==> config.mk <==
export PLATFORM = asap7
export DESIGN_NAME = bit_pack_fifo
export DESIGN_NICKNAME = d
export VERILOG_FILES = /design/src/rtl/bit_pack_fifo.sv
export SDC_FILE = /design/constraint.sdc
export NUM_CORES = 2
export LEC_CHECK = 0
export BUFFER_PORTS_ARGS = -buffer_cell BUFx2_ASAP7_75t_R
export CAP_MARGIN = 40
export CELL_PAD_IN_SITES_DETAIL_PLACEMENT = 2
export CELL_PAD_IN_SITES_GLOBAL_PLACEMENT = 2
export CORE_UTILIZATION = 46
export CORNER = BC
export CTS_CLUSTER_DIAMETER = 30
export CTS_CLUSTER_SIZE = 30
export DETAILED_ROUTE_END_ITERATION = 6
export GPL_TIMING_DRIVEN = 0
export PLACE_DENSITY = 0.95
export SLEW_MARGIN = 15
export SYNTH_ARGS = -nofsm -noshare
export SYNTH_HDL_FRONTEND = slang
export SYNTH_SLANG_ARGS = --single-unit
==> constraint.sdc <==
# times in ps, capacitances in fF
create_clock -name clk -period 1040 [get_ports clk]
set_clock_uncertainty 15 [all_clocks]
set_input_delay 312 -clock clk [delete_from_list [all_inputs] [get_ports clk]]
set_output_delay 312 -clock clk [all_outputs]
set_load 0.5 [all_outputs]
==> src/rtl/bit_pack_fifo.sv <==
// Packs a serial 1-bit result stream LSB-first into WIDTH-bit words and queues them in a
// DEPTH-entry first-word-fall-through FIFO. Define DROP_CNT_EN to add the drop_cnt output.
`timescale 1ns/1ps

module bit_pack_fifo #(
   parameter int unsigned WIDTH      = 8,
   parameter int unsigned DEPTH      = 123,
   parameter int unsigned DEPTH_BITS = $clog2(DEPTH),
   parameter int unsigned CNT_BITS   = $clog2(DEPTH + 1),
   parameter int unsigned LEN_BITS   = $clog2(WIDTH + 1)
) (
   input  logic                clk,
   input  logic                rst,
   input  logic                in_valid,
   input  logic                in_bit,
   input  logic                flush,
   output logic                out_valid,
   input  logic                out_ready,
   output logic [WIDTH-1:0]    out_data,
   output logic [LEN_BITS-1:0] out_len,
   output logic [CNT_BITS-1:0] count,
   output logic                full,
`ifdef DROP_CNT_EN
   output logic [15:0]         drop_cnt,
`endif
   output logic                overflow
);

   localparam int unsigned EntryW = WIDTH + LEN_BITS;

   // ---------------------------------------------------------------------------------------------
   // Packer
   // ---------------------------------------------------------------------------------------------
   logic [WIDTH-1:0]    shreg_q, shreg_d;
   logic [LEN_BITS-1:0] idx_q, idx_d;
   logic [WIDTH-1:0]    merged;
   logic [LEN_BITS-1:0] push_len;
   logic                complete;
   logic                push;

   always_comb begin
      merged = shreg_q;
      if (in_valid) begin
         merged = shreg_q | (WIDTH'(in_bit) << idx_q);
      end
      // Bits already taken plus the one arriving now; equals WIDTH on a completing edge.
      push_len = idx_q + LEN_BITS'(in_valid);
      complete = in_valid && (idx_q == LEN_BITS'(WIDTH - 1));
      push     = complete || (flush && (push_len != '0));

      shreg_d = shreg_q;
      idx_d   = idx_q;
      if (push) begin
         shreg_d = '0;
         idx_d   = '0;
      end else if (in_valid) begin
         shreg_d = merged;
         idx_d   = idx_q + LEN_BITS'(1);
      end
   end

   // ---------------------------------------------------------------------------------------------
   // FIFO
   // ---------------------------------------------------------------------------------------------
   logic [EntryW-1:0]     mem [DEPTH];
   logic [DEPTH_BITS-1:0] wr_ptr_q, wr_ptr_d;
   logic [DEPTH_BITS-1:0] rd_ptr_q, rd_ptr_d;
   logic [CNT_BITS-1:0]   count_q, count_d;
   logic                  overflow_q, overflow_d;
   logic                  pop;
   logic                  wr_en;
   logic                  drop;
   logic [EntryW-1:0]     rd_entry;

   function automatic logic [DEPTH_BITS-1:0] ptr_inc(input logic [DEPTH_BITS-1:0] p);
      return (p == DEPTH_BITS'(DEPTH - 1)) ? '0 : p + DEPTH_BITS'(1);
   endfunction

   assign out_valid = (count_q != '0);
   assign full      = (count_q == CNT_BITS'(DEPTH));
   assign count     = count_q;
   assign overflow  = overflow_q;

   always_comb begin
      pop   = out_valid && out_ready;
      // A pop on the same edge frees the slot, so a push into a full FIFO still lands.
      wr_en = push && (!full || pop);
      drop  = push && full && !pop;

      wr_ptr_d   = wr_en ? ptr_inc(wr_ptr_q) : wr_ptr_q;
      rd_ptr_d   = pop ? ptr_inc(rd_ptr_q) : rd_ptr_q;
      overflow_d = overflow_q | drop;

      count_d = count_q;
      unique case ({wr_en, pop})
         2'b10:   count_d = count_q + CNT_BITS'(1);
         2'b01:   count_d = count_q - CNT_BITS'(1);
         default: count_d = count_q;
      endcase
   end

   always_ff @(posedge clk) begin
      if (wr_en) begin
         mem[wr_ptr_q] <= {push_len, merged};
      end
   end

   // Storage is not reset, so the head is forced to zero while empty.
   always_comb begin
      rd_entry = mem[rd_ptr_q];
      out_data = '0;
      out_len  = '0;
      if (out_valid) begin
         out_data = rd_entry[WIDTH-1:0];
         out_len  = rd_entry[EntryW-1:WIDTH];
      end
   end

`ifdef DROP_CNT_EN
   logic [15:0] drop_cnt_q, drop_cnt_d;

   always_comb begin
      drop_cnt_d = drop_cnt_q;
      if (drop && (drop_cnt_q != 16'hFFFF)) begin
         drop_cnt_d = drop_cnt_q + 16'd1;
      end
   end

   always_ff @(posedge clk or posedge rst) begin
      if (rst) begin
         drop_cnt_q <= '0;
      end else begin
         drop_cnt_q <= drop_cnt_d;
      end
   end

   assign drop_cnt = drop_cnt_q;
`endif

   always_ff @(posedge clk or posedge rst) begin
      if (rst) begin
         shreg_q    <= '0;
         idx_q      <= '0;
         wr_ptr_q   <= '0;
         rd_ptr_q   <= '0;
         count_q    <= '0;
         overflow_q <= 1'b0;
      end else begin
         shreg_q    <= shreg_d;
         idx_q      <= idx_d;
         wr_ptr_q   <= wr_ptr_d;
         rd_ptr_q   <= rd_ptr_d;
         count_q    <= count_d;
         overflow_q <= overflow_d;
      end
   end

endmodule

==> asap7_excerpts/config.mk <==
# From asap7/config.mk (excerpt)
# A value set with ?= is a default, which the design's own settings replace.
export DONT_USE_CELLS          = *x1p*_ASAP7* *xp*_ASAP7*
export DONT_USE_CELLS          += SDF* ICG*
export IO_PLACER_H             ?= M4
export IO_PLACER_V             ?= M5
export MIN_ROUTING_LAYER       ?= M2
export MIN_CLK_ROUTING_LAYER   ?= M4
export MAX_ROUTING_LAYER       ?= M7
==> asap7_excerpts/tech.lef <==
# From asap7/lef/asap7_tech_1x_201209.lef (excerpt)
LAYER M1
  TYPE ROUTING ;
  DIRECTION VERTICAL ;
  PITCH 0.036 ;
  WIDTH 0.018 ;
END M1
LAYER M2
  TYPE ROUTING ;
  DIRECTION HORIZONTAL ;
  WIDTH 0.018 ;
  PITCH 0.045 0.036 ;
END M2
LAYER M3
  TYPE ROUTING ;
  DIRECTION VERTICAL ;
  PITCH 0.036 ;
  WIDTH 0.018 ;
END M3
LAYER M4
  TYPE ROUTING ;
  DIRECTION HORIZONTAL ;
  PITCH 0.048 ;
  WIDTH 0.024 ;
END M4
LAYER M5
  TYPE ROUTING ;
  DIRECTION VERTICAL ;
  PITCH 0.048 ;
  WIDTH 0.024 ;
END M5
LAYER M6
  TYPE ROUTING ;
  DIRECTION HORIZONTAL ;
  PITCH 0.064 ;
  WIDTH 0.032 ;
END M6
LAYER M7
  TYPE ROUTING ;
  DIRECTION VERTICAL ;
  PITCH 0.064 ;
  WIDTH 0.032 ;
  TYPE ROUTING ;
  DIRECTION VERTICAL ;
END M7
# From asap7/lef/asap7sc7p5t_28_R_1x_220121a.lef (excerpt)
SITE asap7sc7p5t
  CLASS CORE ;
  SIZE 0.054 BY 0.270 ;
END asap7sc7p5t
==> asap7_excerpts/setRC.tcl <==
# From asap7/setRC.tcl (excerpt)
# Resistance in kohm and capacitance in fF, per um of wire. Final timing uses extracted values instead.
set_layer_rc -layer M2 -resistance 4.62311E-02 -capacitance 1.84542E-01
set_layer_rc -layer M3 -resistance 3.63251E-02 -capacitance 1.53955E-01
set_layer_rc -layer M4 -resistance 2.03083E-02 -capacitance 1.89434E-01
set_layer_rc -layer M5 -resistance 1.93005E-02 -capacitance 1.71593E-01
set_layer_rc -layer M6 -resistance 1.18619E-02 -capacitance 1.76146E-01
set_layer_rc -layer M7 -resistance 1.25311E-02 -capacitance 1.47030E-01
set_wire_rc -signal -resistance 3.23151E-02 -capacitance 1.73323E-01
set_wire_rc -clock -resistance 5.13971E-02 -capacitance 1.44549E-01
==> asap7_excerpts/cells.lib <==
/* An excerpt, not the whole library; the values are those that the flow read. Cells: for some kinds
   of gate, the type with the most total area after synthesis. Some cells of the worst setup path
   after layout are included. Some of that path's arcs have their delay table, in full. Units and
   nominal conditions, the same in each file, are given once. Other cells, attributes and tables are
   omitted. */
/* asap7/lib/NLDM/asap7sc7p5t_AO_RVT_FF_nldm_211120.lib.gz */
library (asap7sc7p5t_AO_RVT_FF_nldm_211120) {
  delay_model : table_lookup;
  capacitive_load_unit (1,ff);
  leakage_power_unit : "1pW";
  time_unit : "1ps";
  voltage_unit : "1V";
  nom_temperature : 0;
  nom_voltage : 0.77;
  operating_conditions (PVT_0P77V_0C) {
    process : 1;
    temperature : 0;
    voltage : 0.77;
  }
  lu_table_template (delay_template_7x7_x1) {
    variable_1 : input_net_transition;
    variable_2 : total_output_net_capacitance;
  }
  cell (AO21x1_ASAP7_75t_R) {
    area : 0.08748;
    leakage_power () {
      value : 82.0151;
    }
    pin (Y) {
      direction : output;
      function : "(A1 * A2) + (B)";
      max_capacitance : 46.08;
      timing () {
        related_pin : "A1";
        timing_sense : positive_unate;
        timing_type : combinational;
        cell_fall (delay_template_7x7_x1) {
          index_1 ("5, 10, 20, 40, 80, 160, 320");
          index_2 ("0.72, 1.44, 2.88, 5.76, 11.52, 23.04, 46.08");
          values ( \
            "14.2571, 16.4411, 20.2241, 27.1479, 40.5492, 67.1766, 120.356", \
            "15.7496, 17.9323, 21.7202, 28.649, 42.0583, 68.6894, 121.87", \
            "18.6259, 20.8265, 24.6215, 31.5558, 44.9752, 71.6158, 124.8", \
            "22.8343, 25.0844, 28.9883, 36.0342, 49.4996, 76.1285, 129.303", \
            "28.8652, 31.261, 35.103, 42.2648, 55.7363, 82.5066, 135.692", \
            "37.7409, 40.306, 44.4185, 51.5643, 65.0574, 91.8543, 145.171", \
            "51.3679, 54.197, 58.655, 65.942, 79.5256, 106.239, 159.547" \
          );
        }
      }
    }
    pin (A1) {
      direction : input;
      capacitance : 0.620008;
    }
    pin (A2) {
      direction : input;
      capacitance : 0.634173;
    }
    pin (B) {
      direction : input;
      capacitance : 0.634463;
    }
  }
}
/* asap7/lib/NLDM/asap7sc7p5t_INVBUF_RVT_FF_nldm_220122.lib.gz */
library (asap7sc7p5t_INVBUF_RVT_FF_nldm_211120) {
  cell (BUFx2_ASAP7_75t_R) {
    area : 0.0729;
    leakage_power () {
      value : 86.9786;
    }
    pin (Y) {
      direction : output;
      function : "A";
      max_capacitance : 92.16;
    }
    pin (A) {
      direction : input;
      capacitance : 0.577042;
    }
  }
}
/* asap7/lib/NLDM/asap7sc7p5t_OA_RVT_FF_nldm_211120.lib.gz */
library (asap7sc7p5t_OA_RVT_FF_nldm_211120) {
  cell (OA21x2_ASAP7_75t_R) {
    area : 0.10206;
    leakage_power () {
      value : 118.393;
    }
    pin (Y) {
      direction : output;
      function : "(A1 * B) + (A2 * B)";
      max_capacitance : 92.16;
    }
    pin (A1) {
      direction : input;
      capacitance : 0.618357;
    }
    pin (A2) {
      direction : input;
      capacitance : 0.64849;
    }
    pin (B) {
      direction : input;
      capacitance : 0.636321;
    }
  }
}
/* asap7/lib/NLDM/asap7sc7p5t_SIMPLE_RVT_FF_nldm_211120.lib.gz */
library (asap7sc7p5t_SIMPLE_RVT_FF_nldm_250407) {
  cell (NAND2x1_ASAP7_75t_R) {
    area : 0.08748;
    cell_leakage_power : 73.0228;
    leakage_power () {
      value : 73.0228;
    }
    pin (Y) {
      direction : output;
      function : "(!A) + (!B)";
      max_capacitance : 46.08;
    }
    pin (A) {
      direction : input;
      capacitance : 1.07898;
    }
    pin (B) {
      direction : input;
      capacitance : 1.08055;
    }
  }
}
/* asap7/lib/NLDM/asap7sc7p5t_SEQ_RVT_FF_nldm_220123.lib */
library (asap7sc7p5t_SEQ_RVT_FF_nldm_220123) {
  lu_table_template (delay_template_7x7) {
    variable_1 : input_net_transition;
    variable_2 : total_output_net_capacitance;
  }
  cell (DFFASRHQNx1_ASAP7_75t_R) {
    area : 0.37908;
    pin (QN) {
      direction : output;
      function : "IQN";
      max_capacitance : 46.08;
      timing () {
        related_pin : "CLK";
        timing_sense : non_unate;
        timing_type : rising_edge;
        cell_fall (delay_template_7x7) {
          index_1 ("5, 10, 20, 40, 80, 160, 320");
          index_2 ("0.72, 1.44, 2.88, 5.76, 11.52, 23.04, 46.08");
          values ( \
            "36.5224, 40.4407, 46.7566, 56.3899, 71.9257, 99.6584, 153.253", \
            "38.0546, 41.9779, 48.2945, 57.9249, 73.4601, 101.169, 154.744", \
            "40.8568, 44.7739, 51.0991, 60.73, 76.2625, 103.966, 157.508", \
            "45.0069, 48.9207, 55.2367, 64.8754, 80.4174, 108.155, 161.747", \
            "50.5199, 54.4289, 60.7485, 70.3828, 85.9414, 113.695, 167.257", \
            "57.7569, 61.6462, 67.9493, 77.5765, 93.1119, 120.851, 174.49", \
            "66.8251, 70.6945, 76.9778, 86.5942, 102.135, 129.85, 183.41" \
          );
        }
      }
    }
    pin (CLK) {
      direction : input;
      capacitance : 0.503152;
    }
    pin (D) {
      direction : input;
      capacitance : 0.623429;
    }
    pin (RESETN) {
      direction : input;
      capacitance : 0.802909;
    }
    pin (SETN) {
      direction : input;
      capacitance : 1.16446;
    }
    ff (IQN,IQNN) {
      clear : "!SETN";
      clocked_on : "CLK";
      next_state : "!D";
      preset : "!RESETN";
    }
  }
  cell (DFFHQNx1_ASAP7_75t_R) {
    area : 0.2916;
    leakage_power () {
      value : 150.698;
    }
    pin (QN) {
      direction : output;
      function : "IQN";
      max_capacitance : 46.08;
    }
    pin (CLK) {
      direction : input;
      capacitance : 0.52201;
    }
    pin (D) {
      direction : input;
      capacitance : 0.62135;
    }
    ff (IQN,IQNN) {
      clocked_on : "CLK";
      next_state : "!D";
    }
  }
}
# Yosys cells after proc, flatten, opt, wreduce, memory -nomap -nowiden
# Memories as Yosys holds them, arrays and structs flattened.
# Index checks and enable logic that the tools add are counted.
dict set report totals {
  register_bits 34
  ram_bits 1476
  output_inout_bits 22
  wordCells 48
  n_memories 1
  in_bits 6
}
# memory words word_bits read_ports rd_ports_with_merged_regs write_ports line
set mem_list {}
lappend mem_list {mem 123 12 1 0 1 65} ;# logic [EntryW-1:0] mem [DEPTH];
dict set report classes {
  n_reduce_logical 14
  shift 1
  muxes 12
  add_sub_neg 6
  n_eq_ne 6
  bitwise 2
}
# op count
set ops {}
lappend ops {{8-bit 2-to-1 mux} 4}
lappend ops {{7-bit by 1-bit adder with 7-bit output (second input constant)} 3}
lappend ops {{7-bit equality test (second input constant)} 3}
lappend ops {{7-bit 2-to-1 mux} 2}
lappend ops {{7-bit case mux with 2 select lines} 1}
lappend ops {{4-bit 2-to-1 mux} 3}
lappend ops {{8-bit OR} 1}
lappend ops {{1-bit by 4-bit << shifter with 8-bit output} 1}
lappend ops {{7-bit nonzero test} 1}
lappend ops {{7-bit by 1-bit subtractor with 7-bit output (second input constant)} 1}
lappend ops {{1-bit logical AND} 6}
lappend ops {{4-bit by 1-bit adder with 4-bit output} 1}
lappend ops {{4-bit by 1-bit adder with 4-bit output (second input constant)} 1}
lappend ops {{4-bit by 3-bit equality test with 1-bit output (second input constant)} 1}
lappend ops {{2-bit nonzero test} 2}
lappend ops {{4-bit nonzero test} 1}
lappend ops {{2-bit by 1-bit equality test with 1-bit output (second input constant)} 1}
lappend ops {{2-bit equality test (second input constant)} 1}
lappend ops {{1-bit zero test} 2}
lappend ops {{1-bit logical OR} 2}
lappend ops {{1-bit 2-to-1 mux} 2}
lappend ops {{1-bit OR} 1}

# Longest topological paths before layout
dict set report depth {
  ltp_word 7
  depth_mapped 11
  ltp_nobuf 9
}

# Worst setup path before layout
# No wires, ideal clock.
dict set report synth_path {
  path_type {register to output}
  startpoint {register rd_ptr_q[1]}
  endpoint {output port out_data[5]}
  n_path_buf 3
  path_slack_ps 471.1
  t_required_ps 713.0
  t_arrival_ps 241.9
  path_stages_with_launch 10
  path_cell_list {DFFASRHQNx1 > BUFx4f > BUFx3 > BUFx2 > OA211x2 > AO21x1 > OA211x2 > OA33x2 > OR5x1 > AND3x1}
}
dict set report synth_between {
  elab_chain_len 2
}
# item line
set synth_rtl {}
lappend synth_rtl {{start, declared} 67} ;# logic [DEPTH_BITS-1:0] rd_ptr_q, rd_ptr_d;
lappend synth_rtl {{start signal, assigned} 152} ;# rd_ptr_q <= rd_ptr_d;
lappend synth_rtl {{memory read 123 x 12 bit} -}
lappend synth_rtl {{8-bit 2-to-1 mux} 113} ;# if (out_valid) begin
lappend synth_rtl {{end, declared} 19} ;# output logic [WIDTH-1:0] out_data,
# Every way passes these cells.

# Worst setup path after layout
dict set report layout_path {
  startpoint {register rd_ptr_q[0]}
  endpoint {output port out_data[0]}
}
# The elaborated chain is that of the path after synthesis.

# Cells and area after synthesis, for the excerpt's cell types
# cell_type count total_area_um2
set synth_cell_usage {}
lappend synth_cell_usage {DFFHQNx1 1476 430.402}
lappend synth_cell_usage {OA21x2 1524 155.539}
lappend synth_cell_usage {NAND2x1 1446 126.496}
lappend synth_cell_usage {AO21x1 968 84.681}
lappend synth_cell_usage {BUFx2 633 46.146}
lappend synth_cell_usage {DFFASRHQNx1 34 12.889}
lappend synth_cell_usage {{other types (39)} 2233 199.440}
lappend synth_cell_usage {{all cells} 8314 1055.592}

# Cell delays on the worst setup path of the routed design
# Extracted parasitics: loads include the wires, and delays are computed at the effective capacitance, not at the whole load.
dict set report layout_launch {
  path_type {register to output}
  launch_clock_arrival_ps 85.7
}
# cell_type pins edge_in_out wire_delay_in_ps input_transition_ps load_cap_fF arc_delay_ps t_out_ps
set layout_path_arcs {}
lappend layout_path_arcs {DFFASRHQNx1 CLK->QN rise->fall 0.0 19.9 0.81 41.3 127.1}
lappend layout_path_arcs {BUFx3 A->Y fall->fall 0.1 14.7 13.15 24.4 151.6}
lappend layout_path_arcs {BUFx4f A->Y fall->fall 0.6 27.2 9.32 23.4 175.6}
lappend layout_path_arcs {BUFx3 A->Y fall->fall 0.5 16.4 21.28 28.7 204.8}
lappend layout_path_arcs {BUFx3 A->Y fall->fall 7.3 47.9 20.98 35.2 247.3}
lappend layout_path_arcs {BUFx2 A->Y fall->fall 11.3 54.5 23.86 49.2 307.9}
lappend layout_path_arcs {AO21x1 A1->Y fall->fall 7.7 72.3 1.63 30.5 346.1}
lappend layout_path_arcs {AO22x1 B1->Y fall->fall 0.4 13.1 4.06 29.0 375.4}
lappend layout_path_arcs {OA33x2 B2->Y fall->fall 1.5 26.7 4.14 35.2 412.1}
lappend layout_path_arcs {OR5x1 B->Y fall->fall 2.0 21.9 5.59 45.9 459.9}
lappend layout_path_arcs {AND3x1 C->Y fall->fall 3.2 40.4 4.43 28.7 491.8}
lappend layout_path_arcs {BUFx2 A->Y fall->fall 1.7 26.8 0.65 18.5 512.0}
dict set report layout_path_end {
  t_arrival_ps 512.1
  t_required_ps 713.0
  path_slack_ps 200.9
}

==> results.json <==
{
  "route.m3.wl_um": 22180,
  "hold_path_class": "reg -> reg",
  "clkTransAtPathRegs_ps": 20,
  "via_per_inst": 10.27,
  "r2r-end": "rd_ptr_q[6]",
  "m3_usage_pct": 43.89,
  "cts_root_buf": "BUFx16f",
  "place.gp.congestion": 0.7732,
  "busiest_layer": "M2",
  "slowest_delay_ps": 49,
  "cp_num_buf_inv": 6,
  "hold_depth": 1,
  "synthCells": 8314,
  "ctsResizeCount": 0,
  "grt-ovfl-total": 0,
  "use_m4_pct": 16.32,
  "wirelength_um": 50700,
  "cts_buffers": 56,
  "regToRegSetupSlack_ps": 662,
  "path_class": "reg -> out",
  "antenna_left": 0,
  "netlist.area_leader.share_pct": 40.77,
  "num_io_pins": 28,
  "fp.coreArea_um2": 2286,
  "fin_crit_ps": 839.1,
  "cpMostUsedCell": "BUFx3",
  "ir_drop_mv": 3.817,
  "reg2reg_depth": 8,
  "startpoint_type": "flop",
  "synth_area_leader_cell": "DFFHQNx1",
  "worstHoldStart": "overflow",
  "cp.arrival_ps": 512,
  "rsz0062_at_grt": "false",
  "final-hold-violation-count": 0,
  "ys_seq_elements": 1510,
  "avgSynthCellArea_um2": 0.1270,
  "critPathTopFamily": "buffers and inverters",
  "dieArea_um2": 2490,
  "grt_pass1_vias": 76800,
  "cts_buffer_depth": 3,
  "placed_area_um2": 1072,
  "crit_chain": "BUFx3, BUFx4f, BUFx3, BUFx3, BUFx2, AO21x1, AO22x1, OA33x2, OR5x1, AND3x1, BUFx2",
  "use_m2_pct": 44.29,
  "worst_pin_slew_ps": 123.8,
  "wl_m2_um": 13740,
  "power_density_nw_per_um2": 9917,
  "fin_crit_sh_pct": 80.68,
  "drt-pass1-iter-count": 6,
  "r2r_start": "rd_ptr_q[1]",
  "netlist_area_um2": 1056,
  "io_buffers": 27,
  "setup_violations": 0,
  "wire_per_inst_um": 5.705,
  "area.growth.synth_to_final_pct": 4.069,
  "final_area_um2": 1099,
  "holdBufCountCts": 0,
  "n_fill_cell": 14230,
  "layout-drive-gt1-share_pct": 37.83,
  "crit_slowest_cell": "BUFx2",
  "start_util_pct": 46.17,
  "synth_cell_types": 45,
  "cellLeakagePower_nw": 786.5,
  "yosys_warnings": 1,
  "die_h_um": 49.90,
  "die_w_um": 49.90,
  "num_rows": 177,
  "clock-sinks": 1510,
  "gr-usage-all-layers_pct": 23.28,
  "timing.fmax_mhz": 1192,
  "cts_tree": "built",
  "required_ps": 713,
  "synth.yosys.seq_area_share_pct": 41.99,
  "clk_latency_ps": 88,
  "htreeDepth": 2,
  "wl_m4_um": 10600,
  "num_vias": 91270,
  "slew_violations": 0,
  "finalSetupTns_ps": 0,
  "end_kind": "primary output",
  "worstPathMaxFanout": 10,
  "post-dp-hpwl_um": 36320,
  "grt_start_max_net_pins": 32,
  "hold_path_end": "overflow",
  "drtIter0Drc": 2352,
  "status": "finished, final reports clean",
  "antenna_cells": 0,
  "cts_setup_buffers": 0,
  "drv_cap": 0,
  "slew_headroom_pct": 61.30,
  "post-route-drc-count": 0,
  "ys_top_cells_by_area": "DFFHQNx1 (41%), OA21x2 (15%), NAND2x1 (12%)",
  "grt_pass1_wl_um": 64480,
  "nets": 8441
}
[stage by stage]
stage               total power [mW]  hold WS (ps)  cells  utilization (%)  setup WS (ps)
floorplan                      7.362         19.36   8347                -          471.1
global placement               9.042         21.84   8817            46.88          320.2
detailed placement             9.126         22.50   8819            46.90          319.0
CTS                            10.54         24.12   8887            48.05          215.7
global route                   10.80         26.48   8887            48.05          215.9
finish                         10.89         23.53   8887            48.05          200.9
[report_power, final]
| group | internal (mW) | leakage (nW) | switching (mW) |
|---|---|---|---|
| combinational | 2.27 | 547 | 3.66 |
| sequential | 3.13 | 213 | 0.325 |
| clock | 0.743 | 26.7 | 0.768 |
| total | 6.14 | 786 | 4.75 |
[flip-flops by register name, summed over array words and instances (netlist names)]
| signal | count |
|---|---|
| count | 7 |
| idx_q | 4 |
| mem | 1476 |
| overflow | 1 |
| rd_ptr_q | 7 |
| shreg_q | 8 |
| wr_ptr_q | 7 |
[placed cells by master (no fill, tap or decap), types with 25 or more instances in the layout]
| cell | instances |
|---|---|
| DFFHQNx1 | 1476 |
| AND3x1 | 198 |
| BUFx3 | 131 |
| BUFx24 | 53 |
| BUFx2 | 668 |
| OA211x2 | 446 |
| AO221x1 | 25 |
| NAND2x1 | 1446 |
| DFFASRHQNx1 | 34 |
| AO22x1 | 36 |
| OA21x2 | 1524 |
| OA222x2 | 32 |
| INVx1 | 633 |
| AO21x1 | 968 |
| OR2x2 | 26 |
| NAND2x2 | 52 |
| TIEHIx1 | 34 |
| OR4x1 | 26 |
| AND2x2 | 162 |
| NOR2x1 | 129 |
| AOI22x1 | 35 |
| OR3x1 | 144 |
[kinds of logic (layout without fill, tap and decap cells)]
kind of cell    Yosys count  in the layout  share of synthesized area [%]
fa+ha+maj                 1              1                        0.01934
flops                  1510           1510                          41.99
compound gates         3126           3126                          30.28
xor+xnor                 16             16                         0.2431
other cells               1             34                       0.004144
simple gates           2220           2220                          18.86
buf+inv                1440           1537                          8.604
[layout make-up]
| cell class | count | area, um2 | area share (%) |
|---|---|---|---|
| repair buffers | 29 | 2.406 | 0.2190 |
| multi-input cells | 5363 | 521.4 | 47.47 |
| clock inverters | 2 | 0.8165 | 0.07432 |
| tie cells | 34 | 1.487 | 0.1354 |
| plain buffers | 803 | 62.90 | 5.726 |
| clock buffers | 66 | 25.37 | 2.309 |
| flip-flops and latches | 1510 | 443.3 | 40.35 |
| well taps | 443 | 12.92 | 1.176 |
| inverters | 637 | 27.92 | 2.542 |
[worst max path at each step]
| stage | startpoint | end | cells after the start |
|---|---|---|---|
| detailed placement | rd_ptr_q[0] | out_data[0] | 11 |
| global placement | rd_ptr_q[0] | out_data[0] | 11 |
| finish | rd_ptr_q[0] | out_data[0] | 11 |
| floorplan | rd_ptr_q[1] | out_data[5] | 9 |
| global route | rd_ptr_q[0] | out_data[0] | 11 |
| CTS | rd_ptr_q[0] | out_data[0] | 11 |
[layer usage]
layer | part of all wire (%) | up-vias
M1 | - | 28050
M2 | 27 | 50750
M3 | 44 | 10370
M4 | 21 | 1920
M5 | 7.8 | 185
M6 | 0.40 | 10
M7 | 0.073 | -
[Yosys cell counts]
cell / n
INVx1: 633
AO22x1: 36
OR4x1: 26
OA21x2: 1524
OR5x1: 9
AOI21x1: 9
AO221x1: 25
AND5x2: 2
AND4x1: 11
BUFx4: 1
AND3x1: 198
OA31x2: 1
FAx1: 1
AOI221x1: 7
AO21x2: 1
AND2x2: 162
OA221x2: 1
DFFASRHQNx1: 34
AND4x2: 9
NOR2x2: 1
OA211x2: 446
AO21x1: 968
OR2x2: 26
NAND3x1: 1
BUFx3: 131
NAND2x2: 52
AND3x4: 1
XNOR2x2: 16
NAND2x1: 1446
OAI21x1: 23
BUFx4f: 16
BUFx6f: 21
INVx2: 4
BUFx12f: 1
DFFHQNx1: 1476
NOR2x1: 129
AOI22x1: 35
OR3x1: 144
AND5x1: 3
TIEHIx1: 1
OA222x2: 32
OAI22x1: 1
AO32x1: 1
OA33x2: 16
BUFx2: 633
(Power assumes the default switching activity.)
